===== config.mk =====
export PLATFORM = ihp-sg13g2
export DESIGN_NAME = dbg_trace_arbiter
export DESIGN_NICKNAME = d
export VERILOG_FILES = /design/src/rtl/dbg_trace_pkg.sv /design/src/rtl/dbg_trace_fifo.sv /design/src/rtl/dbg_trace_arbiter.sv
export SDC_FILE = /design/constraint.sdc
export NUM_CORES = 1
export LEC_CHECK = 0
export BUFFER_PORTS_ARGS = -buffer_cell sg13g2_buf_2
export CAP_MARGIN = 20
export CORE_MARGIN = 20
export CORE_UTILIZATION = 60
export DETAILED_ROUTE_END_ITERATION = 8
export PLACE_DENSITY = 0.83
export SKIP_CTS_REPAIR_TIMING = 1
export SLEW_MARGIN = 20
export SYNTH_ARGS = -nofsm -noshare
export SYNTH_HDL_FRONTEND = slang
export SYNTH_HIERARCHICAL = 1
export SYNTH_SLANG_ARGS = --single-unit

===== constraint.sdc =====
create_clock -name clock -period 2.6 [get_ports clock]
set_clock_uncertainty 0.1 [all_clocks]
set_input_delay 0 -clock clock [delete_from_list [all_inputs] [get_ports clock]]
set_output_delay 0 -clock clock [all_outputs]
set_load 0.03 [all_outputs]

===== src/rtl/dbg_trace_pkg.sv =====
// Shared trace record layout for the debug trace arbiter and its per-hart FIFOs.
// Field order is fixed by the monitor: fetch_ack at the MSB, write-back data at the LSBs.
package dbg_trace_pkg;

    localparam int TRACE_REC_W   = 103;

    localparam int WRDATA_LSB    = 0;
    localparam int WRDATA_W      = 64;
    localparam int WRADDR_LSB    = 64;
    localparam int WRADDR_W      = 5;
    localparam int WREN_BIT      = 69;
    localparam int FETCH_ADDR_LSB = 70;
    localparam int FETCH_ADDR_W  = 32;
    localparam int FETCH_ACK_BIT = 102;

    typedef struct packed {
        logic        fetch_ack;
        logic [31:0] fetch_addr;
        logic        reg_wren;
        logic [4:0]  reg_wraddr;
        logic [63:0] reg_wrdata;
    } trace_rec_t;

    function automatic trace_rec_t make_rec(
        input logic        fetch_ack,
        input logic [31:0] fetch_addr,
        input logic        reg_wren,
        input logic [4:0]  reg_wraddr,
        input logic [63:0] reg_wrdata
    );
        trace_rec_t rec;
        rec.fetch_ack  = fetch_ack;
        rec.fetch_addr = fetch_addr;
        rec.reg_wren   = reg_wren;
        rec.reg_wraddr = reg_wraddr;
        rec.reg_wrdata = reg_wrdata;
        return rec;
    endfunction

endpackage


===== src/rtl/dbg_trace_fifo.sv =====
// Single-clock circular FIFO for one hart's trace records.
// A pop frees the slot that a push may reuse at the same edge, so a full FIFO still accepts.
module dbg_trace_fifo #(
    parameter int DEPTH = 4,
    parameter int WIDTH = 103
) (
    input  logic             clock,
    input  logic             reset,
    input  logic             push,
    input  logic             pop,
    input  logic [WIDTH-1:0] din,
    output logic [WIDTH-1:0] dout,
    output logic             full,
    output logic             empty
);

    localparam int PTR_W = $clog2(DEPTH);
    localparam logic [PTR_W:0]   FULL_COUNT = (PTR_W + 1)'(DEPTH);
    localparam logic [PTR_W:0]   COUNT_ZERO = {(PTR_W + 1){1'b0}};
    localparam logic [PTR_W:0]   COUNT_ONE  = (PTR_W + 1)'(1);
    localparam logic [PTR_W-1:0] PTR_ZERO   = {PTR_W{1'b0}};
    localparam logic [PTR_W-1:0] PTR_ONE    = PTR_W'(1);

    logic [WIDTH-1:0] mem_r [DEPTH];
    logic [PTR_W-1:0] rd_ptr_r;
    logic [PTR_W-1:0] wr_ptr_r;
    logic [PTR_W:0]   count_r;
    logic             do_push_s;
    logic             do_pop_s;

    assign empty     = (count_r == COUNT_ZERO);
    assign full      = (count_r == FULL_COUNT);
    assign do_pop_s  = pop & ~empty;
    assign do_push_s = push & (~full | do_pop_s);
    assign dout      = mem_r[rd_ptr_r];

    // Pointer and occupancy tracking; pointers wrap naturally, count decides full/empty
    always_ff @(posedge clock) begin
        if (reset) begin
            rd_ptr_r <= PTR_ZERO;
            wr_ptr_r <= PTR_ZERO;
            count_r  <= COUNT_ZERO;
        end else begin
            if (do_push_s) begin
                wr_ptr_r <= wr_ptr_r + PTR_ONE;
            end
            if (do_pop_s) begin
                rd_ptr_r <= rd_ptr_r + PTR_ONE;
            end
            case ({do_push_s, do_pop_s})
                2'b10:   count_r <= count_r + COUNT_ONE;
                2'b01:   count_r <= count_r - COUNT_ONE;
                default: count_r <= count_r;
            endcase
        end
    end

    // Storage array carries no reset; entry validity is tracked by count_r alone
    always_ff @(posedge clock) begin
        if (do_push_s) begin
            mem_r[wr_ptr_r] <= din;
        end
    end

endmodule


===== src/rtl/dbg_trace_arbiter.sv =====
// Collects per-hart trace events into per-hart FIFOs and serialises them onto the monitor
// interface through a round-robin arbiter and a registered output stage. Cores never stall.
module dbg_trace_arbiter
    import dbg_trace_pkg::*;
#(
    parameter int N_HARTS = 2,
    parameter int DEPTH   = 4,
    parameter int CNT_W   = 16
) (
    input  logic                       clock,
    input  logic                       reset,
    input  logic [N_HARTS-1:0]         hart_valid,
    input  logic [N_HARTS-1:0]         hart_fetch_ack,
    input  logic [N_HARTS*32-1:0]      hart_fetch_addr,
    input  logic [N_HARTS-1:0]         hart_reg_wren,
    input  logic [N_HARTS*5-1:0]       hart_reg_wraddr,
    input  logic [N_HARTS*64-1:0]      hart_reg_wrdata,
    output logic                       dbg_valid,
    output logic                       dbg_hart_id,
    output logic                       dbg_inst_fetch_req,
    output logic                       dbg_inst_fetch_ack,
    output logic [31:0]                dbg_inst_fetch_addr,
    output logic                       dbg_reg_wren,
    output logic [4:0]                 dbg_reg_wraddr,
    output logic [63:0]                dbg_reg_wrdata,
    output logic [N_HARTS*CNT_W-1:0]   drop_cnt,
    output logic [N_HARTS-1:0]         overflow
);

    // The hart id is one bit wide, so the arbiter is built for two slots;
    // slots beyond N_HARTS look permanently empty.
    localparam int MAX_HARTS = 2;

    trace_rec_t             head_s [MAX_HARTS];
    logic [MAX_HARTS-1:0]   empty_s;
    logic [MAX_HARTS-1:0]   pop_s;
    logic                   grant_s;
    logic                   winner_s;
    logic                   rr_next_s;
    logic                   rr_ptr_r;
    logic                   out_valid_r;
    logic                   out_hart_r;
    trace_rec_t             out_rec_r;
    logic [TRACE_REC_W-1:0] out_flat_s;

    for (genvar h = 0; h < MAX_HARTS; h++) begin : g_hart
        if (h < N_HARTS) begin : g_live
            trace_rec_t             rec_in_s;
            logic [TRACE_REC_W-1:0] head_flat_s;
            logic                   full_s;
            logic                   drop_s;
            logic [CNT_W-1:0]       cnt_r;
            logic                   ovf_r;

            assign rec_in_s = make_rec(hart_fetch_ack[h],
                                       hart_fetch_addr[h*32 +: 32],
                                       hart_reg_wren[h],
                                       hart_reg_wraddr[h*5 +: 5],
                                       hart_reg_wrdata[h*64 +: 64]);

            dbg_trace_fifo #(
                .DEPTH (DEPTH),
                .WIDTH (TRACE_REC_W)
            ) u_fifo (
                .clock (clock),
                .reset (reset),
                .push  (hart_valid[h]),
                .pop   (pop_s[h]),
                .din   (rec_in_s),
                .dout  (head_flat_s),
                .full  (full_s),
                .empty (empty_s[h])
            );

            assign head_s[h] = trace_rec_t'(head_flat_s);
            assign drop_s    = hart_valid[h] & full_s & ~pop_s[h];

            // Saturating drop counter and sticky overflow flag for this hart
            always_ff @(posedge clock) begin
                if (reset) begin
                    cnt_r <= {CNT_W{1'b0}};
                    ovf_r <= 1'b0;
                end else if (drop_s) begin
                    cnt_r <= (cnt_r == {CNT_W{1'b1}}) ? cnt_r : cnt_r + CNT_W'(1);
                    ovf_r <= 1'b1;
                end
            end

            assign drop_cnt[h*CNT_W +: CNT_W] = cnt_r;
            assign overflow[h]                = ovf_r;
        end else begin : g_absent
            assign empty_s[h] = 1'b1;
            assign head_s[h]  = trace_rec_t'({TRACE_REC_W{1'b0}});
        end
    end

    // Round-robin pick: the pointer's hart first, then the other slot
    always_comb begin
        grant_s  = 1'b0;
        winner_s = 1'b0;
        if (!empty_s[rr_ptr_r]) begin
            grant_s  = 1'b1;
            winner_s = rr_ptr_r;
        end else if (!empty_s[~rr_ptr_r]) begin
            grant_s  = 1'b1;
            winner_s = ~rr_ptr_r;
        end else begin
            grant_s  = 1'b0;
            winner_s = 1'b0;
        end
    end

    assign rr_next_s = (N_HARTS == 1) ? 1'b0 : ~winner_s;
    assign pop_s     = grant_s ? (MAX_HARTS'(1) << winner_s) : {MAX_HARTS{1'b0}};

    // Output stage: load the granted head record; data fields hold when idle
    always_ff @(posedge clock) begin
        if (reset) begin
            rr_ptr_r    <= 1'b0;
            out_valid_r <= 1'b0;
            out_hart_r  <= 1'b0;
            out_rec_r   <= trace_rec_t'({TRACE_REC_W{1'b0}});
        end else begin
            out_valid_r <= grant_s;
            if (grant_s) begin
                rr_ptr_r   <= rr_next_s;
                out_hart_r <= winner_s;
                out_rec_r  <= head_s[winner_s];
            end
        end
    end

    assign out_flat_s          = out_rec_r;
    assign dbg_valid           = out_valid_r;
    assign dbg_hart_id         = (N_HARTS == 1) ? 1'b0 : out_hart_r;
    assign dbg_inst_fetch_ack  = out_flat_s[FETCH_ACK_BIT];
    assign dbg_inst_fetch_req  = out_flat_s[FETCH_ACK_BIT];
    assign dbg_inst_fetch_addr = out_flat_s[FETCH_ADDR_LSB +: FETCH_ADDR_W];
    assign dbg_reg_wren        = out_flat_s[WREN_BIT];
    assign dbg_reg_wraddr      = out_flat_s[WRADDR_LSB +: WRADDR_W];
    assign dbg_reg_wrdata      = out_flat_s[WRDATA_LSB +: WRDATA_W];

endmodule


Word-level counts from Yosys, hierarchy flattened
Memory sizes are Yosys's and may differ from the RTL's. A register that Yosys moved wholly into a read port is not among the register bits.
Index checks and enable logic that the tools add are counted.

operators by class
  $add $sub $neg = 10
  magnitude comparators = 3
  eq/ne operators = 8
  shift-type cells = 1
  mux-type cells = 22
  bitwise logic cells = 21
  reduce and logical (&&, ||, !) cells = 6

operators by type and width
  cell                                                         count
  two-way mux 103 bit                                          3
  adder 16 x 1 -> 16 bit (second input constant)               2
  equality test 16 bit (second input constant)                 2
  two-way mux 1 bit                                            12
  one-hot mux 3 bit (2 select lines)                           2
  two-way mux 2 bit                                            5
  inverter 1 bit                                               10
  adder 2 x 1 -> 2 bit (second input constant)                 4
  AND 1 bit                                                    8
  adder 3 x 1 -> 3 bit (second input constant)                 2
  equality test 3 bit (second input constant)                  2
  logical NOT 3 bit                                            2
  subtractor 3 x 1 -> 3 bit (second input constant)            2
  equality test 2 x 1 -> 1 bit (second input constant)         2
  equality test 2 bit (second input constant)                  2
  less-than comparator 1 x 2 -> 1 bit (second input constant)  2
  AND reduction 2 bit                                          2
  nonzero test 2 bit                                           2
  >= comparator 2 bit (second input constant)                  1
  inverter 1 -> 2 bit                                          1
  OR 1 bit                                                     2
  left shift 1 x 1 -> 2 bit (first input constant)             1

storage, ports and cells
  register bits = 154
  RAM bits = 824
  input port bits = 210
  output and inout bits = 140
  word-level logic and storage cells = 91
  memories kept = 2

memories
  name                           depth  width  rd ports  clocked after memory_dff  write ports  RTL line              source
  g_hart[0].g_live.u_fifo.mem_r  4      103    1         1                         1            dbg_trace_fifo.sv:24  logic [WIDTH-1:0] mem_r [DEPTH];
  g_hart[1].g_live.u_fifo.mem_r  4      103    1         1                         1            dbg_trace_fifo.sv:24

Depth between registers and ports, before layout
Gate-level depths: netlist (run 1).

  word-level depth = 12
  depth in mapped cells = 16

Modules after synthesis
The synthesis (run 1) kept the hierarchy.

modules (own cells, without submodules)
  module                                    instances  cells an instance  area each (µm²)
  dbg_trace_fifo (g_hart[0].g_live.u_fifo)  1          1,061              34,544.4
  dbg_trace_fifo (g_hart[1].g_live.u_fifo)  1          1,059              34,529.8
  dbg_trace_arbiter                         1          974                14,139.6

Least setup slack after synthesis (run 1)
OpenSTA, ideal clock, no wires.

  path kind = register -> register
  start point = register g_hart[0].g_live.u_fifo.count_r[1]
  end point = memory g_hart[0].g_live.u_fifo.mem_r[0][10]
  library setup time = 122 ps
  arrival time = 1,823 ps
  data required time = 2,378 ps
  setup slack = 555 ps
  cell stages (with the launch flop) = 17
  buffers on the path = 8
  period minus slack after synthesis = 2,045 ps
  cells stage by stage = dfrbpq_1 -> buf_16 -> nor3_1 -> buf_2 -> inv_1 -> nand2_1 -> buf_2 -> buf_1 -> inv_1 -> buf_4 -> nand2b_2 -> o21ai_1 -> nand3b_1 -> buf_8 -> buf_16 -> buf_16 -> mux2_1

on the way
  word-level cells in the longest chain between the ends = 12

RTL lines
  item                                                  RTL line                  source
  start, declared                                       dbg_trace_fifo.sv:27      logic [PTR_W:0] count_r;
  start signal, assigned                                dbg_trace_fifo.sv:51      2'b10: count_r <= count_r + COUNT_ONE;
  start signal, assigned                                dbg_trace_fifo.sv:52      2'b01: count_r <= count_r - COUNT_ONE;
  start signal, assigned                                dbg_trace_fifo.sv:53      default: count_r <= count_r;
  logical NOT 3 bit *                                   dbg_trace_fifo.sv:31      assign empty = (count_r == COUNT_ZERO);
  via empty_s[0]                                        dbg_trace_arbiter.sv:35   logic [MAX_HARTS-1:0] empty_s;
  two-way mux 1 bit (implied by the code) (2 in a row)  dbg_trace_arbiter.sv:104  end else if (!empty_s[~rr_ptr_r]) begin
  two-way mux 1 bit                                     dbg_trace_arbiter.sv:104
  two-way mux 1 bit                                     dbg_trace_arbiter.sv:101  if (!empty_s[rr_ptr_r]) begin
  left shift 1 x 1 -> 2 bit                             dbg_trace_arbiter.sv:114  assign pop_s = grant_s ? (MAX_HARTS'(1) << winner_s) : {MAX_HARTS{1'b0}};
  two-way mux 2 bit *                                   dbg_trace_arbiter.sv:114
  via pop_s[0]                                          dbg_trace_arbiter.sv:36   logic [MAX_HARTS-1:0] pop_s;
  AND 1 bit *                                           dbg_trace_fifo.sv:33      assign do_pop_s = pop & ~empty;
  OR 1 bit *                                            dbg_trace_fifo.sv:34      assign do_push_s = push & (~full | do_pop_s);
  AND 1 bit *                                           dbg_trace_fifo.sv:34
  two-way mux 1 bit *                                   dbg_trace_fifo.sv:60      if (do_push_s) begin
  two-way mux 1 bit (implied by the code) *             dbg_trace_fifo.sv:61      mem_r[wr_ptr_r] <= din;
  end, declared                                         dbg_trace_fifo.sv:24

The timed path passes the listed nets; every way through them passes the cells marked *. The select of a mux whose other input is x is not followed.

Worst setup path in the final report (run 1)
  start point = register g_hart[0].g_live.u_fifo.count_r[2]
  end point = memory g_hart[1].g_live.u_fifo.mem_r[0][50]

on the way
  word-level cells in the longest chain between the ends = 12

RTL lines
  item                                                  RTL line
  logical NOT 3 bit *                                   dbg_trace_fifo.sv:31
  via empty_s[0]                                        dbg_trace_arbiter.sv:35
  two-way mux 1 bit (implied by the code) (2 in a row)  dbg_trace_arbiter.sv:104
  two-way mux 1 bit                                     dbg_trace_arbiter.sv:104
  two-way mux 1 bit                                     dbg_trace_arbiter.sv:101
  left shift 1 x 1 -> 2 bit                             dbg_trace_arbiter.sv:114
  two-way mux 2 bit *                                   dbg_trace_arbiter.sv:114
  AND 1 bit *                                           dbg_trace_fifo.sv:33
  OR 1 bit *                                            dbg_trace_fifo.sv:34
  AND 1 bit *                                           dbg_trace_fifo.sv:34
  two-way mux 1 bit *                                   dbg_trace_fifo.sv:60
  two-way mux 1 bit (implied by the code) *             dbg_trace_fifo.sv:61
  end, declared                                         dbg_trace_fifo.sv:24

Marked as above.

==> results of run 1 <==
==> worst reg2reg max path, stage delays in order (launching register included) <==
cell	delay [ns]
dfrbpq_1	0.25
nor3_1	0.24
nor2_1	0.12
nor2_2	0.19
or2_1	0.14
o21ai_1	0.11
nand3b_1	0.42
buf_2	0.26
buf_1	0.24
mux2_1	0.19
==> stage by stage <==
stage | instance area (um^2) | worst slack (ns) | hold slack [ns]
after floorplan | 90320 | 0.5552 | 0.02910
after global placement | 91870 | 0.2547 | 0.1159
after detailed placement | 91870 | 0.1563 | 0.1174
after CTS | 99900 | 0.1479 | -0.3789
after global routing | 103400 | 0.02776 | 0.01138
final | 103400 | 0.2375 | 0.08247
==> flip-flops by register name, summed over array words and instances (netlist names), named ones only <==
name and count:
g_hart.g_live.u_fifo/mem_r 824, dbg_reg_wrdata 64, dbg_inst_fetch_addr 32, g_hart.g_live.cnt_r 32, g_hart.g_live.u_fifo/count_r 6, dbg_reg_wraddr 5
g_hart.g_live.u_fifo/rd_ptr_r 4, g_hart.g_live.u_fifo/wr_ptr_r 4, g_hart.g_live.ovf_r 2, dbg_hart_id 1, dbg_inst_fetch_ack 1, dbg_reg_wren 1
dbg_valid 1, rr_ptr_r 1
==> cell type report <==
cell class / instances / area [um^2] / share of cell area
Clock buffer: 177 / 8029 / 0.07763
Clock inverter: 1 / 7.258 / 0.00007018
Inverter: 20 / 108.9 / 0.001053
Multi-Input combinational cell: 1855 / 30250 / 0.2925
Sequential cell: 982 / 48110 / 0.4652
Tie cell: 982 / 7127 / 0.06891
Timing Repair Buffer: 925 / 9789 / 0.09465
==> routing by layer <==
layer / GRT usage / up-vias / wire length (um)
Metal4: 0.001910 / 2 / 4452
Metal5: 0 / - / 7
Metal2: 0.2836 / 13670 / 88960
Metal1: - / 14970 / -
Metal3: 0.1920 / 675 / 71900
==> final timing paths <==
check,end,slack (ns),start,cells after the start
max,g_hart[1].g_live.u_fifo/mem_r[0][50]$_DFFE_PP_,0.24,g_hart[0].g_live.u_fifo/count_r[2]$_SDFFE_PP0P_,9
min,g_hart[0].g_live.u_fifo/mem_r[3][81]$_DFFE_PP_,0.08,hart_fetch_addr[11],3
max reg2reg,g_hart[1].g_live.u_fifo/mem_r[0][50]$_DFFE_PP_,0.24,g_hart[0].g_live.u_fifo/count_r[2]$_SDFFE_PP0P_,9
min reg2reg,g_hart[1].g_live.ovf_r$_SDFFE_PP0P_,0.19,g_hart[1].g_live.ovf_r$_SDFFE_PP0P_,2
==> synth_stat cells, drive strengths merged (6+ instances only) <==
library cell / n / area share
nor2b: 106 / 0.012
a21oi: 122 / 0.013
dfrbpq: 982 / 0.58
nand2: 14 / 0.0012
nor4: 13 / 0.0021
nand3: 13 / 0.0014
nand2b: 10 / 0.0012
buf: 234 / 0.057
nor3: 31 / 0.0035
mux4: 206 / 0.094
mux2: 837 / 0.18
inv: 20 / 0.0013
nor2: 247 / 0.022
and2: 6 / 0.00065
o21ai: 200 / 0.022
xnor2: 20 / 0.0035
==> logic make-up after synthesis <==
kind of cell | count (synthesis) | share of synthesized area
muxes | 1043 | 0.2770
DFF | 982 | 0.5781
and+or+nand+nor | 465 | 0.04710
AOI/OAI and AO/OA | 324 | 0.03541
buffers and inverters | 254 | 0.05815
xor gates and xnor gates | 23 | 0.004012
other | 3 | 0.0002616
==> power breakdown <==
group	switching, mW	internal (mW)
logic	2.62	3.78
registers	1.74	26.4
clock network	4.71	9.90
total	9.07	40.1
==> metrics list, run 1 <==
- Post-detailed-route count of antenna-violating nets: 0
* Max-fanout violation count: 1
- The share of the Yosys chip area taken by registers is 0.5781.
- Achievable frequency: 423.3 MHz
- Kind of path behind the tightest hold check: in -> reg
- The number of antenna diodes in the final layout is 0.
* Number of register bits inferred by synthesis: 982
- Cell variety after synth: 39
- For the final routed database, the setup TNS stands at 0 ns.
* Detailed-placement wirelength estimate: 118,900 um
* End-of-flow core utilization: 0.7582
- Setup repair after global routing left no endpoint under its margin.
- Among all stages on the critical path, the largest delay is contributed by nand3b_1.
* Starting density of the core: 0.6101
- CTS H-Tree Depth: 5
- Inserted tap cell count: 0
- Summing over every cut layer, the via total after detailed routing is roughly 29,000.
- The worst setup path is captured at a register.
* Min Clock Period, post-route: around 2.4 ns
- Of all nets on the critical path, the largest fanout is 8.
- Average size of a mapped cell: between 20 and 30 um^2
- Data on the critical path is required at its endpoint by between 2 and 3 ns.
* Clock sink count: 982
- Counting along the longest clock path gives a buffer depth of 4.
- Port buffering added roughly 350 buffers.
- After clock tree synthesis, the clock-pin slew on the worst setup and hold paths is approximately 0.03 ns.
* Total placed cells including tap cells: about 4,500
* Arrival time at the worst endpoint: between 2 and 3 ns
* Final estimated routing congestion in global placement: roughly 0.54
- Dividing the detail-routed via count by the number of cells gives about 6.
- Global-route usage over all layers: 0.1172
- I/O pin count: 350
- Failing checks: max-fanout violations
- Total standard cell area after synthesis: 83,210 um^2
* Starting DRT DRC Count: roughly 1,400
- Area Growth Syn to Fin: 24.28%
- Worst setup path class: reg -> reg
- Top delay family on crit path: simple AND/OR/NAND/NOR gates
- Die Wd: between 400 and 500 um
- The routed design has around 170,000 um of wire.
- Pin count of the biggest net entering global routing: 17
- During synthesis, Yosys emitted a total of 5 warnings.
* Clock root buffer: buf_16
- Number of remaining DRC errors: 0
- Setup violations, final: 0
- Ordered list of cells on the worst path: nor3_1 > nor2_1 > nor2_2 > or2_1 > o21ai_1 > nand3b_1 > buf_2 > buf_1 > mux2_1
* Worst setup SP type: register
- Counting the fill cells in the layout gives a little under 5,000.
- For this design the ratio of total power to cell area is between 400 and 500 nW/um^2.
- After global routing the overflow that remains totals 0.
- In this run the static leakage power is around 3000 nW.
- Outcome: finished with violations
* Max-slew violation count: 0
- Cts bufs inserted: 172
- The first global-routing pass estimated between 200,000 and 250,000 um of wire.
- Synthesized instance count: ~3,100
* Worst IR drop on VDD: 8.672 mV
- The first TritonRoute pass finished after 5 iterations.
- In the final layout, the share of cells above drive strength 1 is 0.1283.
- Placement row count: between 90 and 100
- For this run, the leading register cell type out of synthesis is dfrbpq_1.
- Measured along the y axis, the die boundary spans between 400 and 500 um.
* Transition time of the tightest slew-check pin: 0.4600 ns
- TritonCTS built the clock tree.
- Crit-path max cell delay: 0.41 ns
* Routed wirelength normalized by instance count: 33.45 um
- In the finished design, the share of the clock period the worst path needs comes to 0.9087.
* Total Die Area: 170,100 um^2
- Leaving out fill and tap cells, the most frequent cells in the layout are 982 x dfrbpq_1, 982 x tiehi, 831 x mux2_1.
- The initial antenna violation count was 0.
- Clock latency on the worst-skew pair: ~0.40 ns
- Final hold violation count: 0
- Power after layout: about 49 mW
- The core region is 136,400 um^2.
* Net count of the finished layout: ~5,100
* Bufs and invs on worst path: 2
- The number of global-route vias before repair is 30,280.
- Non-filler cells in the finished layout: between 4,000 and 5,000
* Worst-case headroom to the max-slew limit: 0.8165
- Maximum Capacitance Violations: 0
Power figures use the tool's default switching activity.
==> inputs of run 2 (changes only) <==
--- a/config.mk
+++ b/config.mk
@@ -11,6 +11,7 @@
 export CORE_UTILIZATION = 60
 export DETAILED_ROUTE_END_ITERATION = 8
 export PLACE_DENSITY = 0.83
+export RECOVER_POWER = 50
 export SKIP_CTS_REPAIR_TIMING = 1
 export SLEW_MARGIN = 20
 export SYNTH_ARGS = -nofsm -noshare
==> run 2 against run 1 <==
Flip-flop and latch count did not move. Clock-buffer cell count did not move. The flow still finishes with violations (max-fanout violations). Die area unchanged. Sequential power about the same. Via count about the same. Critical endpoint is now g_hart[1].g_live.u_fifo/mem_r[0][70]$_DFFE_PP_. Final cell count stayed put. Global-route usage unchanged. Power decreased by 0.17%. Register-to-register slack worse by 0.06 ns.
==> metrics list, run 2 (synthesis gave the netlist of run 1 again) <==
- Final hold violation count: 0 (unchanged)
* Worst setup SP type: register
- Kind of path behind the tightest hold check: in -> reg
* Achievable frequency: 413.2 MHz (-2.4%)
* Starting DRT DRC Count: 1,583 (+11%)
- Part of the cycle the worst path needs: 0.9308 (+0.02211)
- The number of detailed-route iterations in the first pass is 5 (unchanged).
- Worst-case headroom to the max-slew limit: 0.7399 (-0.07663)
* Number of remaining DRC errors: 0 (unchanged)
* Total Die Area: 170,100 um^2 (unchanged)
* CTS H-Tree Depth: 5 (unchanged)
- I/O pin count: 350 (unchanged)
- The final core utilization came to 0.7551 (-0.003086).
- CTS placed an instance of buf_16 at the clock tree root.
* Area Growth Syn to Fin: 23.77%
- The run finished, with violations left.
- Area post-placement: 91,870 um^2 (unchanged)
- The residual antenna-violating net count after detailed routing was 0 (unchanged).
- The final max-slew violation count came to 0 (unchanged).
- Total Negative Setup Slacks: 0 ns (unchanged)
* Worst setup path class: reg -> reg
* Most used cells in the layout excluding fill and tap cells: 982 x dfrbpq_1, 982 x tiehi, 831 x mux2_1
- Arrival time at the worst endpoint: 2.60 ns (+0.06 ns)
* Leakage Power: 2991 nW (about the same)
- The proportion of layout cells with a drive suffix above 1 is 0.09389 (-0.03440).
- g_hart.g_live.u_fifo/mem_r holds more flip-flops than any other register.
- Die Y-Extent: 412.4 um (unchanged)
- Setup violations, final: 0 (unchanged)
- The first-pass GRT wire length is 233,600 um (unchanged).
- Min Clock Period, post-route: 2.420 ns (+0.05748 ns)
- Grt ovf: 0 (unchanged)
* Via count of the first global-routing pass: 30,280 (unchanged)
- Number of buffers on the longest clock path: 4 (unchanged)
* Endpoint class of the critical path: register
* Pin count of the biggest net entering global routing: 17 (unchanged)
- Total via count after detailed routing: 29,300 (-0.095%)
- The floorplan row count came to 97 (unchanged).
- The reg-to-reg setup timing slack was 0.18 ns (-0.06 ns).
- The number of max-fanout violations in the final report is 1 (unchanged).
* Final estimated routing congestion in global placement: 0.5376 (unchanged)
- The horizontal extent of the die was 412.4 um (unchanged).
* Clock latency on the worst-skew pair: 0.40 ns (about the same)
- The routed wirelength normalized by instance count was 33.39 um (-0.19%).
* Antenna violations before repair: 0 (unchanged)
- TritonCTS built the clock tree.
- Starting density of the core: 0.6101 (unchanged)
* Clock sink count: 982 (unchanged)
- The number of violations of the max-capacitance limit was 0 (unchanged).
- Placement-stage worst setup slack: 0.1563 ns (unchanged)
- The final reports fail on max-fanout violations.
* Count of antenna diodes in the layout: 0 (unchanged)
- The number of buffers inserted by port buffering is 349 (unchanged).
- The number of flip-flops under the largest register name came to 824 (unchanged).
* Least setup slack across all paths after layout: 0.1800 ns (-0.05748 ns)
- Global-route usage over all layers: 0.1172 (unchanged)
- The required time of the critical path is 2.78 ns (about the same).
- The highest fanout seen on the critical path is 8 (unchanged).
* Transition time of the tightest slew-check pin: 0.6522 ns (+0.1921 ns)
- Detailed-placement wirelength estimate: 118,900 um (unchanged)
- Cts bufs inserted: 172 (unchanged)
- Setup repair after global routing left no endpoint under its margin.
* Net count of the finished layout: 5,148 (unchanged)
* Final wirelength: 165,000 um (-0.19%)
- The ratio of routed vias to standard cells came to 5.928 (about the same).
- Number of fillers in the final layout: 4,914 (+2.2%)
* Power per unit of standard cell area: 476.6 nW/um^2 (+0.24%)
* Clock Pin Slew Worst Setup and Hold Paths: 0.03 ns (about the same)
* Inserted tap cell count: 0 (unchanged)
* Final design area excluding fillers: 103,000 um^2 (-0.41%)
- Worst IR drop on VDD: 8.671 mV (about the same)
- Power after layout: 49.09 mW (-0.17%)
* Area of the core region: 136,400 um^2 (unchanged)
run 2: cell count changes in the layout (fill, tap and decap cells not counted):
cell | previous run | this run
and3_1 | 3 | 4
and3_2 | 1 | 0
buf_1 | 275 | 440
buf_2 | 400 | 247
buf_4 | 19 | 10
buf_8 | 16 | 13
nor2b_1 | 103 | 105
nor2b_2 | 3 | 1
nor4_1 | 10 | 12
nor4_2 | 3 | 1
run 2: critical path, stage by stage, from the launching register on:
cell and delay [ns]:
dfrbpq_1 0.25, nor3_1 0.24, nor2_1 0.12, nor2_2 0.19
or2_1 0.14, o21ai_1 0.11, nand3b_1 0.43, buf_1 0.28
buf_1 0.25, mux2_1 0.19
run 2: power breakdown:
part           switching [mW]  internal, mW
sequential               1.73          26.4
clock                    4.71          9.90
combinational            2.62          3.71
run 2: through the flow:
step / hold WS (ns) / instances
2_1_floorplan: 0.02910 / 4073
3_3_place_gp: 0.1159 / 4549
3_5_place_dp: 0.1174 / 4549
4_1_cts: -0.3789 / 4727
5_1_grt: 0.01142 / 4942
6_report: 0.08068 / 4942
run 2: worst paths after layout:
check	from	endpoint	depth (start not counted)
min	hart_fetch_addr[11]	g_hart[0].g_live.u_fifo/mem_r[3][81]$_DFFE_PP_	3
max reg2reg	g_hart[0].g_live.u_fifo/count_r[2]$_SDFFE_PP0P_	g_hart[1].g_live.u_fifo/mem_r[0][70]$_DFFE_PP_	9
min reg2reg	g_hart[1].g_live.ovf_r$_SDFFE_PP0P_	g_hart[1].g_live.ovf_r$_SDFFE_PP0P_	2
max	g_hart[0].g_live.u_fifo/count_r[2]$_SDFFE_PP0P_	g_hart[1].g_live.u_fifo/mem_r[0][70]$_DFFE_PP_	9
run 2: layer usage:
layer	vias up	routed length, um	GRT usage	share of wire
Metal3	682	71940	0.1920	0.44
Metal4	2	4678	0.001910	0.028
Metal5	-	1	0	0.0000061
Metal1	14980	-	-	-
Metal2	13640	88390	0.2836	0.54
run 2: cell type report:
class	count	area, um^2	area share
clock buffers	177	8029	0.07795
clock inverters	1	7.258	0.00007046
inverters	20	108.9	0.001057
multi-input cells	1855	30220	0.2934
flip-flops and latches	982	48110	0.4671
tie cells	982	7127	0.06920
repair buffers	925	9397	0.09123
==> inputs of run 3 (changes only) <==
--- a/config.mk
+++ b/config.mk
@@ -8,9 +8,8 @@
 export BUFFER_PORTS_ARGS = -buffer_cell sg13g2_buf_2
 export CAP_MARGIN = 20
 export CORE_MARGIN = 20
-export CORE_UTILIZATION = 60
+export CORE_UTILIZATION = 33
 export DETAILED_ROUTE_END_ITERATION = 8
-export PLACE_DENSITY = 0.83
 export RECOVER_POWER = 50
 export SKIP_CTS_REPAIR_TIMING = 1
 export SLEW_MARGIN = 20
==> run 3 against run 2 <==
The run still ends with max-fanout violations unresolved. Combinational power increased by 2%. Global-route usage down 4.4 points. Clock power barely moved. Largest cell class unchanged. Largest power group unchanged. Highest routed layer unchanged. Critical endpoint is now g_hart[1].g_live.u_fifo/mem_r[2][10]$_DFFE_PP_. Cell area is 2.8% higher.
==> metrics list, run 3 (synthesis gave the netlist of run 1 again) <==
* Net count of the finished layout: 5,326 (+3.5%)
* Final design area excluding fillers: 105,900 um^2 (+2.8%)
- Achievable frequency: 417.4 MHz (+1.0%)
- Worst hold path stage count: 3 (unchanged)
- The number of flip-flops under the largest register name came to 824 (unchanged).
- Metal4 track demand over resource in global routing: 0 (-0.001910)
- Die Wd: 542.2 um (+31%)
- The Metal2 usage in global routing is 0.1622 (-0.1215).
- Top delay family on crit path: simple AND/OR/NAND/NOR gates
- The power spent charging and discharging nets was 9.043 mW (-0.27%).
* Number of cells traversed by the worst register-to-register path: 11 (+2)
* Pin count of the biggest net entering global routing: 17 (unchanged)
- Antenna violations before repair: 3 (+3)
- Area post-placement: 91,890 um^2 (about the same)
- Detailed Routing Iterations Pass 1: 5 (unchanged)
* Clock root buffer: buf_16
- The violation count after the first detailed-route iteration is 928 (-41%).
- The actual transition at the worst max-transition pin came to 0.6409 ns (-0.01124 ns).
* Failing checks: max-fanout violations
- The proportion of total power due to net switching is 0.1838 (-0.0009566).
- The number of global-route vias before repair came to 30,210 (-0.21%).
- Required arrival time at the worst endpoint: 2.80 ns (+0.02 ns)
* Leakage Power: 9852 nW (+230%)
- Max-fanout violation count: 1 (unchanged)
- Maximum Capacitance Violations: 0 (unchanged)
- The half-perimeter wire length after placement is 130,200 um (+9.6%).
- The number of buffers added by the clock tree synthesis step was 172 (unchanged).
* Min Clock Period, post-route: 2.396 ns (-0.02395 ns)
- I/O pin count: 350 (unchanged)
- Power per unit of standard cell area: 464.9 nW/um^2 (-2.5%)
* Placement row count: 132 (+36%)
- The Metal3 track demand over resource in global routing came to 0.1328 (-0.05921).
- The worst setup path is captured at a register.
- Routed wirelength normalized by instance count: 33.66 um (+0.82%)
- Total Die Area: 293,900 um^2 (+73%)
* Kind of path behind the tightest hold check: in -> reg
- The maximum clock insertion buffer count came to 4 (unchanged).
- Total number of cells along the worst setup path: 11 (+2)
- Final hold violation count: 0 (unchanged)
- The data arrival time of the critical path is 2.60 ns (about the same).
* Starting density of the core: 0.3325 (-0.2776)
- Proportion of power drawn by the clock network: 0.300 (+0.002)
- Clock latency on the worst-skew pair: 0.42 ns (+0.02 ns)
* Worst setup path class: reg -> reg
- The signal on the critical path passes through nor3_1 > buf_1 > nor2_1 > nor2_1 > or2_1 > o21ai_1 > nor3_1 > buf_8 > buf_2 > buf_1 > mux2_1.
- Setup violations, final: 0 (unchanged)
- Count of antenna diodes in the layout: 0 (unchanged)
* Clock sink count: 982 (unchanged)
* Outcome: finished with violations
- RSZ-0062 raised after global routing: false
- The area growth from synthesis to layout is 27.20%.
- The highest cell delay on the worst timing path came to 0.27 ns (-0.16 ns).
* Multi-input gate area in the final layout: 30,230 um^2 (about the same)
- The worst ir drop on vdd was 13.23 mV (+53%).
- Clock Pin Slew Worst Setup and Hold Paths: 0.02 ns (about the same)
* Total via count after detailed routing: 28,720 (-2.0%)
* Worst setup SP type: register
- Worst-case headroom to the max-slew limit: 0.7444 (+0.004484)
- The residual overflow from global routing came to 0 (unchanged).
- TritonCTS built the clock tree.
- Register ranked first by flip-flop count: g_hart.g_live.u_fifo/mem_r
- The ratio of routed vias to standard cells came to 5.609 (-5.4%).
* Slowest cell on the critical path: nor2_1
* Most used cells in the layout excluding fill and tap cells: 982 x dfrbpq_1, 982 x tiehi, 831 x mux2_1
- The core outline area is 250,300 um^2 (+83%).
* Number of fillers in the final layout: 14,280 (+190%)
- Inserted tap cell count: 0 (unchanged)
* Bufs and invs on worst path: 4 (+2)
- The total negative setup slack is 0 ns (unchanged).
* Final estimated routing congestion in global placement: 0.5272 (-1.9%)
- The die boundary height was 542.2 um (+31%).
* Internal Dissipation: 40.15 mW (+0.35%)
- Largest fanout on the critical path: 8 (unchanged)
- Max-slew violation count: 0 (unchanged)
- Final wirelength: 172,300 um (+4.4%)
- The final critical-path share of the clock period was 0.9216 (-0.009211).
- The share of total power in sequential cells was 0.569 (-0.004).
- Register Area: 48,110 um^2 (unchanged)
* Busiest grt layer: Metal2
- The part of the power in combinational logic came to 0.131 (+0.002).
- The H-tree level count was 5 (unchanged).
- Wire length of the first global-routing pass: 246,000 um (+5.3%)
- The residual antenna-violating net count after detailed routing came to 0 (unchanged).
* # port buffers: 349 (unchanged)
- The proportion of layout cells with a drive suffix above 1 is 0.09199 (-0.001897).
- Global-route usage over all layers: 0.07320 (-0.04399)
- The DRC violation count after routing was 0 (unchanged).
## run 3: cell count changes in the layout (fill, tap and decap cells not counted), sizes merged
cell         before  now
buf             887  892
dlygate4sd3     215  388
## run 3: cell type report
cell class / instances / share of cell area
Clock inverter: 1 / 0.00006856
Tie cell: 982 / 0.06733
Inverter: 20 / 0.001028
Sequential cell: 982 / 0.4545
Timing Repair Buffer: 1103 / 0.1157
Multi-Input combinational cell: 1855 / 0.2856
Clock buffer: 177 / 0.07585
## run 3: tightest hold or removal path, stage by stage
cell	delay, ns
dlygate4sd3_1	0.35
buf_2	0.10
mux2_1	0.09
## run 3: per-layer routing
layer	wire length, um	part of all wire	vias to the layer above
Metal5	14	0.000081	-
Metal4	1339	0.0078	2
Metal3	84400	0.49	229
Metal2	86590	0.50	13180
Metal1	-	-	15310
## run 3: worst paths after layout
kind / startpoint / end / slack (ns)
hold reg to reg: g_hart[1].g_live.ovf_r$_SDFFE_PP0P_ / g_hart[1].g_live.ovf_r$_SDFFE_PP0P_ / 0.19
hold / removal: hart_fetch_addr[39] / g_hart[1].g_live.u_fifo/mem_r[1][77]$_DFFE_PP_ / 0.09
setup / recovery: g_hart[0].g_live.u_fifo/count_r[2]$_SDFFE_PP0P_ / g_hart[1].g_live.u_fifo/mem_r[2][10]$_DFFE_PP_ / 0.20
setup reg to reg: g_hart[0].g_live.u_fifo/count_r[2]$_SDFFE_PP0P_ / g_hart[1].g_live.u_fifo/mem_r[2][10]$_DFFE_PP_ / 0.20
## run 3: metrics by stage
stage               power [mW]    util  worst slack [ns]  instances  hold WS (ns)
floorplan                32.43       -            0.5552       4073       0.02910
global placement         34.15  0.3671          -0.08803       4554        0.1196
detailed placement       34.32  0.3671          -0.06391       4554        0.1182
CTS                      49.13  0.3992          -0.05718       4732       -0.4504
global route             50.86  0.4229           0.02179       5120      -0.01183
finish                   49.21  0.4229            0.2039       5120       0.09152
## run 3: power by group through the flow
stage | clock, mW | combinational, mW | sequential, mW
4_1_cts | 14.9 | 6.18 | 28.1
6_report | 14.8 | 6.44 | 28.0
2_1_floorplan | 0 | 4.64 | 27.8
3_5_place_dp | 0 | 6.12 | 28.2
5_1_grt | 15.5 | 7.03 | 28.4
3_3_place_gp | 0 | 6.04 | 28.1
